--- config.mk ---
export PLATFORM = ihp-sg13g2
export DESIGN_NAME = multicycle_ctrl
export DESIGN_NICKNAME = d
export VERILOG_FILES = /design/src/rtl/multicycle_ctrl.sv
export SDC_FILE = /design/constraint.sdc
export NUM_CORES = 1
export LEC_CHECK = 0
export CAP_MARGIN = 20
export CORE_MARGIN = 35
export CORE_UTILIZATION = 69
export CTS_BUF_LIST = sg13g2_buf_8
export DETAILED_ROUTE_END_ITERATION = 8
export DONT_BUFFER_PORTS = 1
export GPL_ROUTABILITY_DRIVEN = 0
export HOLD_SLACK_MARGIN = 0.03
export PLACE_DENSITY = 0.91
export SLEW_MARGIN = 20
export SYNTH_ARGS = -nofsm -noshare
export SYNTH_HDL_FRONTEND = slang
export SYNTH_SLANG_ARGS = --single-unit
--- constraint.sdc ---
create_clock -name CLK -period 2.9 [get_ports CLK]
set_clock_uncertainty 0.2 [all_clocks]
set_input_delay 0.87 -clock CLK [delete_from_list [all_inputs] [get_ports CLK]]
set_output_delay 0.87 -clock CLK [all_outputs]
set_load 0.02 [all_outputs]
--- src/rtl/multicycle_ctrl.sv ---
// Multicycle controller for a small RV32I subset (ADDI, ADD, LW, SW, LUI).
// Sequences FETCH/DECODE/EXEC/MEM/WB, traps anything else, and counts retired
// instructions. Strobes are decoded from the current state, so the FETCH and
// MEM handshakes respond to mem_ready in the same cycle.
//
//   state  | meaning
//   -------+-------------------------------------------------------------
//   FETCH  | read instruction; on mem_ready load IR and bump PC
//   DECODE | classify instr and latch the class
//   EXEC   | single ALU cycle with operand selects for the class
//   MEM    | data access for LW/SW, held until mem_ready
//   WB     | register-file write, then back to FETCH
//   TRAP   | unsupported instruction; parked here until reset
module multicycle_ctrl (
  input  logic        CLK,
  input  logic        RST,
  input  logic [31:0] instr,
  input  logic        mem_ready,
  output logic        mem_req,
  output logic        MemRW,
  output logic        IRWrite,
  output logic        PCWrite,
  output logic [1:0]  ImmSel,
  output logic        BSel,
  output logic [1:0]  ALUSel,
  output logic        WBSel,
  output logic        RegWEn,
  output logic        illegal,
  output logic [2:0]  state,
  output logic [31:0] instret
);

  typedef enum logic [2:0] {
    FETCH  = 3'd0,
    DECODE = 3'd1,
    EXEC   = 3'd2,
    MEM    = 3'd3,
    WB     = 3'd4,
    TRAP   = 3'd5
  } state_t;

  typedef enum logic [2:0] {
    CLS_ADDI = 3'd0,
    CLS_ADD  = 3'd1,
    CLS_LW   = 3'd2,
    CLS_SW   = 3'd3,
    CLS_LUI  = 3'd4,
    CLS_BAD  = 3'd5
  } cls_t;

  state_t state_q;
  cls_t   cls_q;
  cls_t   cls_dec;

  logic [6:0] opcode;
  logic [2:0] funct3;
  logic [6:0] funct7;
  logic       unused_instr_bits;

  assign opcode            = instr[6:0];
  assign funct3            = instr[14:12];
  assign funct7            = instr[31:25];
  assign unused_instr_bits = ^{instr[24:15], instr[11:7]};

  assign state   = state_q;
  assign illegal = (state_q == TRAP);

  // Classify the instruction register contents into a supported class.
  always_comb begin
    cls_dec = CLS_BAD;
    case (opcode)
      7'b0010011: if (funct3 == 3'b000) cls_dec = CLS_ADDI;
      7'b0110011: if (funct3 == 3'b000 && funct7 == 7'b0000000) cls_dec = CLS_ADD;
      7'b0000011: if (funct3 == 3'b010) cls_dec = CLS_LW;
      7'b0100011: if (funct3 == 3'b010) cls_dec = CLS_SW;
      7'b0110111: cls_dec = CLS_LUI;
      default:    cls_dec = CLS_BAD;
    endcase
  end

  // State sequencing, class latch and retired-instruction counter.
  always_ff @(posedge CLK) begin
    if (RST) begin
      state_q <= FETCH;
      cls_q   <= CLS_ADDI;
      instret <= 32'd0;
    end else begin
      case (state_q)
        FETCH: begin
          if (mem_ready) state_q <= DECODE;
        end
        DECODE: begin
          cls_q   <= cls_dec;
          state_q <= (cls_dec == CLS_BAD) ? TRAP : EXEC;
        end
        EXEC: begin
          state_q <= (cls_q == CLS_LW || cls_q == CLS_SW) ? MEM : WB;
        end
        MEM: begin
          if (mem_ready) begin
            if (cls_q == CLS_SW) begin
              state_q <= FETCH;
              instret <= instret + 32'd1;
            end else begin
              state_q <= WB;
            end
          end
        end
        WB: begin
          state_q <= FETCH;
          instret <= instret + 32'd1;
        end
        TRAP: begin
          state_q <= TRAP;
        end
        default: begin
          state_q <= FETCH;
        end
      endcase
    end
  end

  // Strobes and datapath selects; reset forces every strobe low.
  always_comb begin
    mem_req = 1'b0;
    MemRW   = 1'b0;
    IRWrite = 1'b0;
    PCWrite = 1'b0;
    RegWEn  = 1'b0;
    WBSel   = 1'b0;
    ImmSel  = 2'b00;
    BSel    = 1'b0;
    ALUSel  = 2'b00;

    if (state_q == EXEC || state_q == MEM || state_q == WB) begin
      case (cls_q)
        CLS_ADDI: begin ImmSel = 2'b00; BSel = 1'b1; ALUSel = 2'b00; end
        CLS_ADD:  begin ImmSel = 2'b00; BSel = 1'b0; ALUSel = 2'b00; end
        CLS_LW:   begin ImmSel = 2'b01; BSel = 1'b1; ALUSel = 2'b00; end
        CLS_SW:   begin ImmSel = 2'b10; BSel = 1'b1; ALUSel = 2'b00; end
        CLS_LUI:  begin ImmSel = 2'b11; BSel = 1'b1; ALUSel = 2'b01; end
        default:  begin ImmSel = 2'b00; BSel = 1'b0; ALUSel = 2'b00; end
      endcase
    end

    if (state_q == WB) WBSel = (cls_q == CLS_LW);

    if (!RST) begin
      case (state_q)
        FETCH: begin
          mem_req = 1'b1;
          IRWrite = mem_ready;
          PCWrite = mem_ready;
        end
        MEM: begin
          mem_req = 1'b1;
          MemRW   = (cls_q == CLS_SW);
        end
        WB: begin
          RegWEn = 1'b1;
        end
        default: begin
          mem_req = 1'b0;
        end
      endcase
    end
  end

endmodule

==> metrics.md, run 1 <==
| Metric | Value |
|---|---|
| Post_cts resized | `0` |
| Final Critical Period | `2.38 ns` |
| Die height | `149 um` |
| Max incr delay on CP | `0.20 ns` |
| Detail Route Antenna Nets | `0` |
| Final WS setup | `0.521 ns` |
| Net count, final | `359` |
| Worst-path clk slew | `0.03 ns` |
| CP max FO | `55` |
| Dpl ws | `0.480 ns` |
| Synth cell types | `32` |
| Synth area leader | `dfrbpq_1` |
| Synth warn | `1` |
| Grt total ovfl | `0` |
| Leakage power | `0.0974 uW` |
| I/O pin count | `82` |
| Cell Area, Placed | `4520 sq um` |
| Tap Count | `0` |
| Avg Cell Area, Syn | `15.3 sq um` |
| Worst VDD drop | `0.00181 V` |
| CTS buffer count | `9` |
| Max-cap viol count | `0` |
| CTS tree | `done` |
| Yosys reg bits | `38` |
| Starting DRT DRC Count | `195` |
| Area used by multi-input combinational logic | `2220 sq um` |
| Max-fanout violation count | `0` |
| Top delay family on crit path | `simple AND/OR/NAND/NOR gates` |
| Pre-antenna DRT Iters | `4` |
| Hold Crit Class | `flop to flop` |
| Cells after synthesis | `280` |
| Power Density | `249 nW/um^2` |
| Post-CTS Hold Fix Bufs | `0` |
| Initial antenna violation count | `0` |
| Slew Limit Fails | `0` |
| Critical-path top delay cell | `buf_1` |
| Wire length on Metal4 | `266 um` |
| Final setup viols | `0` |
| Metal2 wire length | `4.82 mm` |
| Design area | `4740 sq um` |
| Clock sinks | `38` |
| Port Buffers | `0` |
| FMAX | `420 MHz` |
| RSZ-0062 raised after global routing | `no` |
| Clock latency at the later pin of the worst-skew pair | `0.17 ns` |
| WL Metal3 | `3.50 mm` |
| Die area | `22,200 sq um` |
| Share of layout cells above drive strength 1 | `0.0741` |
| Synth area leaders | `dfrbpq_1, mux2_1, nor2_1` |
| H-tree Lvls | `3` |
| Top-area cell type share of the netlist area | `0.434` |
| Final Hold Vio Count | `0` |
| Outcome | `completed` |
| # rows | `20` |
| Slew @ Worst Pin | `0.400 ns` |
| Worst path buffer plus inverter count | `1` |
| Layout Cells excl Fill | `324` |
| Drt wl/cell | `26.5 um` |
| Drt drc | `0` |
| Worst Path Required | `1.83 ns` |
| Largest net degree at the start of global routing | `56` |
| Post-DP HPWL | `6.75 mm` |
| Max clock buf depth | `2` |
| Crit start category | `input port` |
| Crit-path cells | `or2_1 -> nor3_1 -> buf_1` |
| Crit. End Element | `output pin` |
| Sequential Area | `1860 sq um` |
| Fin crit share | `0.820` |
| Initial Utilization | `0.721` |
| Postcts setup bufs | `0` |
| Area growth syn-to-layout | `10.4%` |
| Setup CP Type | `input port to output pin` |
| Most frequent cells in the layout | `dfrbpq_1, tiehi, nor2_1` |
| First-pass GRT wire length | `12.8 mm` |
| WP data arrival | `1.31 ns` |
| Ant. Diodes | `0` |
| Die span in x | `149 um` |
| Slew headroom | `0.841` |
| Vias in the first global route | `1,862` |
| All-Layer GR Usage | `0.0521` |
| Setup TNS | `0 ns` |
| Core Box Area | `5950 sq um` |
| Fillers | `250` |
| Post-Syn Area | `4290 sq um` |
| Vias per cell | `6.11` |
| Register area share after synthesis | `0.434` |
| Post-Route WL | `8.59 mm` |
| Clk root buf | `buf_8` |
| DR vias | `1,980` |
| DP Cell Count | `313` |
## kinds of logic after synthesis
| family | synth area share |
|---|---|
| and+or+nand+nor | 0.338 |
| AOI/OAI and AO/OA | 0.0972 |
| DFF | 0.434 |
| buffers and inverters | 0.0461 |
| muxes | 0.0549 |
| xor gates and xnor gates | 0.0271 |
| other | 0.00338 |
## final timing paths
path,from,end,slack (ns),depth (start not counted)
worst min register to register,cls_q[2]$_SDFFE_PP0P_,cls_q[2]$_SDFFE_PP0P_,0.14,2
worst max-delay path,RST,PCWrite,0.52,3
worst max register to register,state[2]$_SDFFE_PP0P_,instret[17]$_SDFFE_PP0P_,0.93,7
worst min-delay path,cls_q[2]$_SDFFE_PP0P_,cls_q[2]$_SDFFE_PP0P_,0.14,2
## registers in the layout, summed over array words and instances, names as in the netlist
register / cells
instret: 32
state: 3
cls_q: 3
## power breakdown
group	total [uW]	internal (uW)	switching (uW)
sequential	744	728	16.2
clock	358	229	129
combinational	77.7	26.5	51.2
## per-stage QoR
step,hold slack (ns),power (uW),util
after floorplan,0.107,816,-
after global placement,0.127,824,0.759
after detailed placement,0.132,827,0.759
after CTS,0.141,1190,0.796
after global routing,0.153,1220,0.796
final,0.143,1180,0.796
## cell type report
cell class,count,share of cell area
Clock buffer,9,0.0448
Clock inverter,2,0.00230
Inverter,16,0.0184
Multi-Input combinational cell,211,0.468
Sequential cell,38,0.393
Tie cell,39,0.0597
Timing Repair Buffer,9,0.0138
## layer usage
layer   track usage  vias to the layer above  share of wire
Metal5            0                        -              0
Metal4            0                        0          0.031
Metal3       0.0754                       52           0.41
Metal2        0.140                      879           0.56
Metal1            -                     1049              -
## cell usage after synthesis (all sizes together)
cell type,count
xnor2,6
buf,13
dfrbpq,38
tiehi,1
or4,7
and2,3
a21o,2
nand3,10
a21oi,17
and3,2
nand2b,10
nand2,20
nor3,18
a221oi,1
nand4,5
a22oi,3
o21ai,21
inv,16
nor4,11
nand3b,1
or3,6
or2,6
nor2,32
xor2,2
nor2b,15
tielo,1
mux2,13
## worst min-delay path: stages (launching register included)
cell	delay [ns]
dfrbpq_1	0.19
nor2_1	0.07
nor3_1	0.05
(Power assumes the default switching activity.)
==> inputs of run 2 (changes only) <==
Settings changed: CORE_UTILIZATION 69 to 58, PLACE_DENSITY 0.91 to 0.81.
Clock period 2.9 ns to 2 ns, I/O delays scaled along.
==> metrics.md, run 2 (same netlist as run 1, synthesis figures left out) <==
| Metric | Value |
|---|---|
| # rows | `22 (+10%)` |
| Max clock buf depth | `2 (unchanged)` |
| Clk root buf | `buf_8` |
| Reg2Reg Depth | `6 (-1)` |
| Final Hold Vio Count | `0 (unchanged)` |
| Die area | `24,300 sq um (+9.8%)` |
| Crit. End Element | `output pin` |
| Power Density | `353 nW/um^2 (+42%)` |
| Fin util | `0.686 (-0.110)` |
| Most frequent cells in the layout | `dfrbpq_1, tiehi, nor2_1` |
| Psw | `298 uW (+52%)` |
| Slew headroom | `0.866 (+0.0252)` |
| First-pass GRT wire length | `13.2 mm (+3.4%)` |
| Die height | `156 um (+4.8%)` |
| Sw frac | `0.173 (+0.00642)` |
| Hold slack | `0.137 ns (-0.00540 ns)` |
| CTS tree | `done` |
| FMAX | `532 MHz` |
| Detail Route Antenna Nets | `0 (unchanged)` |
| Initial antenna violation count | `0 (unchanged)` |
| H-tree Lvls | `3 (unchanged)` |
| Setup TNS | `0 ns (unchanged)` |
| Slew Limit Fails | `0 (unchanged)` |
| Layout Cells excl Fill | `343 (+5.9%)` |
| Max-fanout violation count | `0 (unchanged)` |
| All-Layer GR Usage | `0.0490 (-0.00308)` |
| Worst VDD drop | `0.00411 V (+130%)` |
| Worst Path Required | `1.20 ns (-0.63 ns)` |
| Max reg flops | `32 (unchanged)` |
| DP Cell Count | `332 (+6.1%)` |
| Pre-antenna DRT Iters | `4 (unchanged)` |
| Core Box Area | `7150 sq um (+20%)` |
| Post-Route WL | `8.98 mm (+4.5%)` |
| Internal power | `1430 uW (+45%)` |
| Tap Count | `0 (unchanged)` |
| Vias per cell | `5.78 (-5.3%)` |
| Postcts setup bufs | `0 (unchanged)` |
| DR vias | `1,984 (+0.20%)` |
| RSZ-0062 raised after global routing | `no` |
| Max-cap viol count | `0 (unchanged)` |
| Clock latency at the later pin of the worst-skew pair | `0.17 ns (about the same)` |
| Drt wl/cell | `26.2 um (-1.3%)` |
| Setup CP Type | `flop to output pin` |
| Starting DRT DRC Count | `157 (-19%)` |
| Post_cts resized | `0 (unchanged)` |
| Fin crit share | `0.941` |
| WP data arrival | `1.08 ns (-0.23 ns)` |
| Net count, final | `378 (+5.3%)` |
| Port Buffers | `0 (unchanged)` |
| Clock power frac | `0.308 (+0.005)` |
| Outcome | `completed` |
| CP max FO | `6 (-89%)` |
| Largest Register | `instret` |
| Leakage power | `0.158 uW (+62%)` |
| Vias in the first global route | `1,896 (+1.8%)` |
| Clock sinks | `38 (unchanged)` |
| Share of layout cells above drive strength 1 | `0.0845 (+0.0105)` |
| Largest net degree at the start of global routing | `56 (unchanged)` |
| I/O pin count | `82 (unchanged)` |
| Tot Pwr | `1730 uW (+47%)` |
| Final setup viols | `0 (unchanged)` |
| Final Critical Period | `1.88 ns` |
| Post-CTS Hold Fix Bufs | `0 (unchanged)` |
| Area growth syn-to-layout | `14.2%` |
| Slew @ Worst Pin | `0.337 ns (-0.0632 ns)` |
| Logic gate share of total power | `0.070 (+0.004)` |
| Die span in x | `156 um (+4.8%)` |
| Initial Utilization | `0.601 (-0.121)` |
| Grt total ovfl | `0 (unchanged)` |
| Ant. Diodes | `0 (unchanged)` |
| Post-DP HPWL | `7.25 mm (+7.4%)` |
| Seq pwr share | `0.622 (-0.009)` |
| Worst hold path depth | `2 (unchanged)` |
| Drt drc | `0 (unchanged)` |
| CTS buffer count | `9 (unchanged)` |
| Crit start category | `flop` |
| Worst-path clk slew | `0.03 ns (about the same)` |
| Hold Crit Class | `flop to flop` |
[run 2: cell count changes in the layout (fill, tap and decap cells not counted), sizes merged]
| cell | previous run | this run |
|---|---|---|
| buf | 18 | 37 |
[run 2: worst max-delay path, stage by stage (launching register included)]
cell	delay, ns
dfrbpq_1	0.28
nand2b_1	0.11
nand2b_1	0.18
a221oi_1	0.18
buf_1	0.16
[run 2: metal layers]
layer	vias to the layer above	global-route usage	wire [um]
Metal5	-	0	0
Metal4	0	0	102
Metal1	1090	-	-
Metal2	879	0.135	5370
Metal3	15	0.0686	3500
[run 2: power by group through the flow]
stage / Clock (uW) / Sequential (uW) / Combinational [uW]
2_1_floorplan: 0 / 1080 / 103
3_3_place_gp: 0 / 1090 / 117
3_5_place_dp: 0 / 1090 / 120
4_1_cts: 545 / 1080 / 120
5_1_grt: 572 / 1080 / 135
6_report: 532 / 1080 / 121
[run 2: area by class of cell]
cell class / instances / area, sq um
timing repair buffer: 28 / 221
tie: 39 / 283
clock inverter: 2 / 10.9
fill: 366 / 2240
inverter: 16 / 87.1
multi-input combinational: 211 / 2230
sequential: 38 / 1860
clock buffer: 9 / 212
[run 2: per-stage QoR]
| stage | worst slack (ns) | cell area, sq um |
|---|---|---|
| final | 0.119 | 4900 |
| after global routing | 0.0229 | 4900 |
| after CTS | 0.0864 | 4900 |
| after detailed placement | 0.163 | 4680 |
| after global placement | 0.174 | 4680 |
| after floorplan | 0.0106 | 4570 |
[run 2: worst paths after layout]
path / startpoint / end / slack (ns)
max: state[2]$_SDFFE_PP0P_ / ImmSel[0] / 0.12
min: cls_q[2]$_SDFFE_PP0P_ / cls_q[2]$_SDFFE_PP0P_ / 0.14
max reg2reg: instret[4]$_SDFFE_PP0P_ / instret[17]$_SDFFE_PP0P_ / 0.24
min reg2reg: cls_q[2]$_SDFFE_PP0P_ / cls_q[2]$_SDFFE_PP0P_ / 0.14
==> inputs of run 3 (changes only) <==
Settings changed: ABC_AREA from default to 1, CORE_UTILIZATION 58 to 57, PLACE_DENSITY 0.81 to 0.8.
==> metrics.md, run 3 <==
| Metric | Value |
|---|---|
| Leading cell type in the layout, fill and taps excluded | `buf_1` |
| Drt drc | `0 (unchanged)` |
| Top-area cell type share of the netlist area | `0.490 (+0.0561)` |
| Worst VDD drop | `0.00259 V (-37%)` |
| CTS tree | `done` |
| Most frequent cells in the layout | `buf_1, inv_1, nor2_1` |
| Post-CTS Hold Fix Bufs | `0 (unchanged)` |
| Slew Limit Fails | `0 (unchanged)` |
| Initial Utilization | `0.616 (+0.0154)` |
| DR vias | `2,269 (+14%)` |
| Clock sinks | `38 (unchanged)` |
| Outcome | `complete, but fails checks` |
| Crit. End Element | `flop` |
| Top FF cell, synth | `dfrbpq_1` |
| CP max FO | `3 (-3)` |
| Hold Crit Class | `flop to flop` |
| Fillers | `228 (-38%)` |
| Worst reg-to-reg setup slack | `-0.44 ns (-0.68 ns)` |
| Cells after synthesis | `279 (-0.36%)` |
| Final setup viols | `17 (+17)` |
| Slew headroom | `0.853 (-0.0128)` |
| Power Density | `333 nW/um^2 (-5.6%)` |
| Worst Path Required | `1.85 ns (+0.65 ns)` |
| Ant. Diodes | `0 (unchanged)` |
| Max-fanout violation count | `0 (unchanged)` |
| All-Layer GR Usage | `0.0627 (+0.0136)` |
| Net count, final | `446 (+18%)` |
| # rows | `20 (-9.1%)` |
| Setup TNS | `-5.82 ns (-5.82 ns)` |
| Drt wl/cell | `25.8 um (-1.4%)` |
| Starting DRT DRC Count | `226 (+44%)` |
| RSZ-0062 raised after global routing | `yes` |
| Register area share after synthesis | `0.490 (+0.0561)` |
| Final WS setup | `-0.507 ns (-0.626 ns)` |
| Fin crit share | `1.25 (+0.313)` |
| Final Critical Period | `2.51 ns (+0.626 ns)` |
| Area growth syn-to-layout | `34.4%` |
| Max reg flops | `32 (unchanged)` |
| H-tree Lvls | `3 (unchanged)` |
| Synth warn | `1 (unchanged)` |
| Yosys reg bits | `38 (unchanged)` |
| Largest Register | `instret` |
| Initial antenna violation count | `0 (unchanged)` |
| Max clock buf depth | `2 (unchanged)` |
| Worst-path clk slew | `0.03 ns (about the same)` |
| CTS buffer count | `9 (unchanged)` |
| Pre-antenna DRT Iters | `4 (unchanged)` |
| Crit start category | `input port` |
| Clk root buf | `buf_8` |
| Core Box Area | `6170 sq um (-14%)` |
| Synth area leaders | `dfrbpq_1, nor3_1, nor2_1` |
| Post-synth top cells | `nor2_1, inv_1, nor3_1` |
| First-pass GRT wire length | `16.4 mm (+24%)` |
| Post-Syn Area | `3800 sq um (-11%)` |
| Avg Cell Area, Syn | `13.6 sq um (-11%)` |
| Design area | `5110 sq um (+4.2%)` |
| Setup CP Type | `input port to flop` |
| Count leader, synth | `nor2_1` |
| Post-DP HPWL | `7.07 mm (-2.4%)` |
| WP data arrival | `2.35 ns (+1.27 ns)` |
| Cell Area, Placed | `4500 sq um (-3.9%)` |
| Vias in the first global route | `2,323 (+23%)` |
| Share of layout cells above drive strength 1 | `0.165 (+0.0809)` |
| Post-Route WL | `10.6 mm (+18%)` |
| Grt total ovfl | `0 (unchanged)` |
| Slew @ Worst Pin | `0.369 ns (+0.0321 ns)` |
| Leakage power | `0.0991 uW (-37%)` |
| Die area | `23,000 sq um (-5.5%)` |
| Clock latency at the later pin of the worst-skew pair | `0.17 ns (about the same)` |
| Die span in x | `152 um (-2.8%)` |
| Failing checks | `setup timing` |
| FMAX | `399 MHz (-25%)` |
| Vias per cell | `5.52 (-4.6%)` |
| Detail Route Antenna Nets | `0 (unchanged)` |
| Final Hold Vio Count | `0 (unchanged)` |
| Synth cell types | `24 (-25%)` |
| I/O pin count | `82 (unchanged)` |
| Synth area leader | `dfrbpq_1` |
| Largest net degree at the start of global routing | `39 (-30%)` |
| Port Buffers | `0 (unchanged)` |
| Die height | `152 um (-2.8%)` |
| Tap Count | `0 (unchanged)` |
| Max-cap viol count | `0 (unchanged)` |
-- run 3: cell types whose count changed after synthesis, sizes merged, moves of 13 or more --
cell / change
inv: +34
mux2: -13
nand2: +16
nor2: +18
nor3: +25
o21ai: -14
-- run 3: cells by family after synthesis --
logic type | Yosys count | synth area share
compound gates | 23 | 0.0558
xor+xnor | 1 | 0.00382
buf+inv | 56 | 0.0874
flops | 38 | 0.490
other cells | 2 | 0.00382
simple gates | 159 | 0.359
-- run 3: final cells by class --
cell class / count / area [sq um] / share of cell area
inverters: 50 / 316 / 0.0618
clock inverters: 2 / 10.9 / 0.00213
clock buffers: 9 / 212 / 0.0416
multi-input cells: 183 / 1720 / 0.337
tie cells: 39 / 283 / 0.0554
repair buffers: 90 / 699 / 0.137
flip-flops and latches: 38 / 1860 / 0.365
-- run 3: stage by stage --
stage	hold slack [ns]	power [uW]	utilization	cells	worst slack [ns]
after floorplan	0.105	1130	-	316	-0.569
after global placement	0.121	1150	0.729	371	-0.485
after detailed placement	0.137	1160	0.729	371	-0.549
after CTS	0.146	1700	0.835	437	-0.350
after global routing	0.190	1750	0.828	411	-0.602
final	0.163	1700	0.828	411	-0.507
-- run 3: worst max-delay path: stages --
cell and delay [ns]:
inv_8 0.02, o21ai_1 0.12, nand3_1 0.16, nor3_2 0.14, nand2_2 0.09, nor2b_2 0.08, nand2_2 0.07, nor2b_2 0.08
nand2_2 0.07, nor2_2 0.06, nand3_1 0.13, nor3_2 0.12, nand4_1 0.11, buf_2 0.11, buf_2 0.08, inv_2 0.04
nand2_2 0.04, inv_2 0.04, buf_2 0.08, nor2_2 0.04, nor3_2 0.08
-- run 3: repair_timing --
| item | in CTS | in global routing |
|---|---|---|
| gates resized for setup | 11 | 30 |
| setup buffers | 55 | 13 |
| setup endpoints to repair | 12 | 28 |
| pin swaps | 5 | 10 |
-- run 3: metal layers --
layer   global-route usage  up-vias  wire [um]
Metal5                   0        -          0
Metal4             0.00150        0        688
Metal3              0.0927       98       4270
Metal2               0.164     1018       5660
Metal1                   -     1153          -
-- run 3: path summary, 6_finish.rpt --
check / startpoint / end / depth (start not counted)
worst min-delay path: instret[6]$_SDFFE_PP0P_ / instret[6]$_SDFFE_PP0P_ / 2
worst min register to register: instret[6]$_SDFFE_PP0P_ / instret[6]$_SDFFE_PP0P_ / 2
worst max register to register: state[2]$_SDFFE_PP0P_ / instret[24]$_SDFFE_PP0P_ / 24
worst max-delay path: mem_ready / instret[24]$_SDFFE_PP0P_ / 21
-- run 3: where the power goes --
part / total, uW / switching [uW] / internal (uW)
Clock: 539 / 206 / 333
Sequential: 1050 / 6.28 / 1050
Combinational: 107 / 72.5 / 34.6
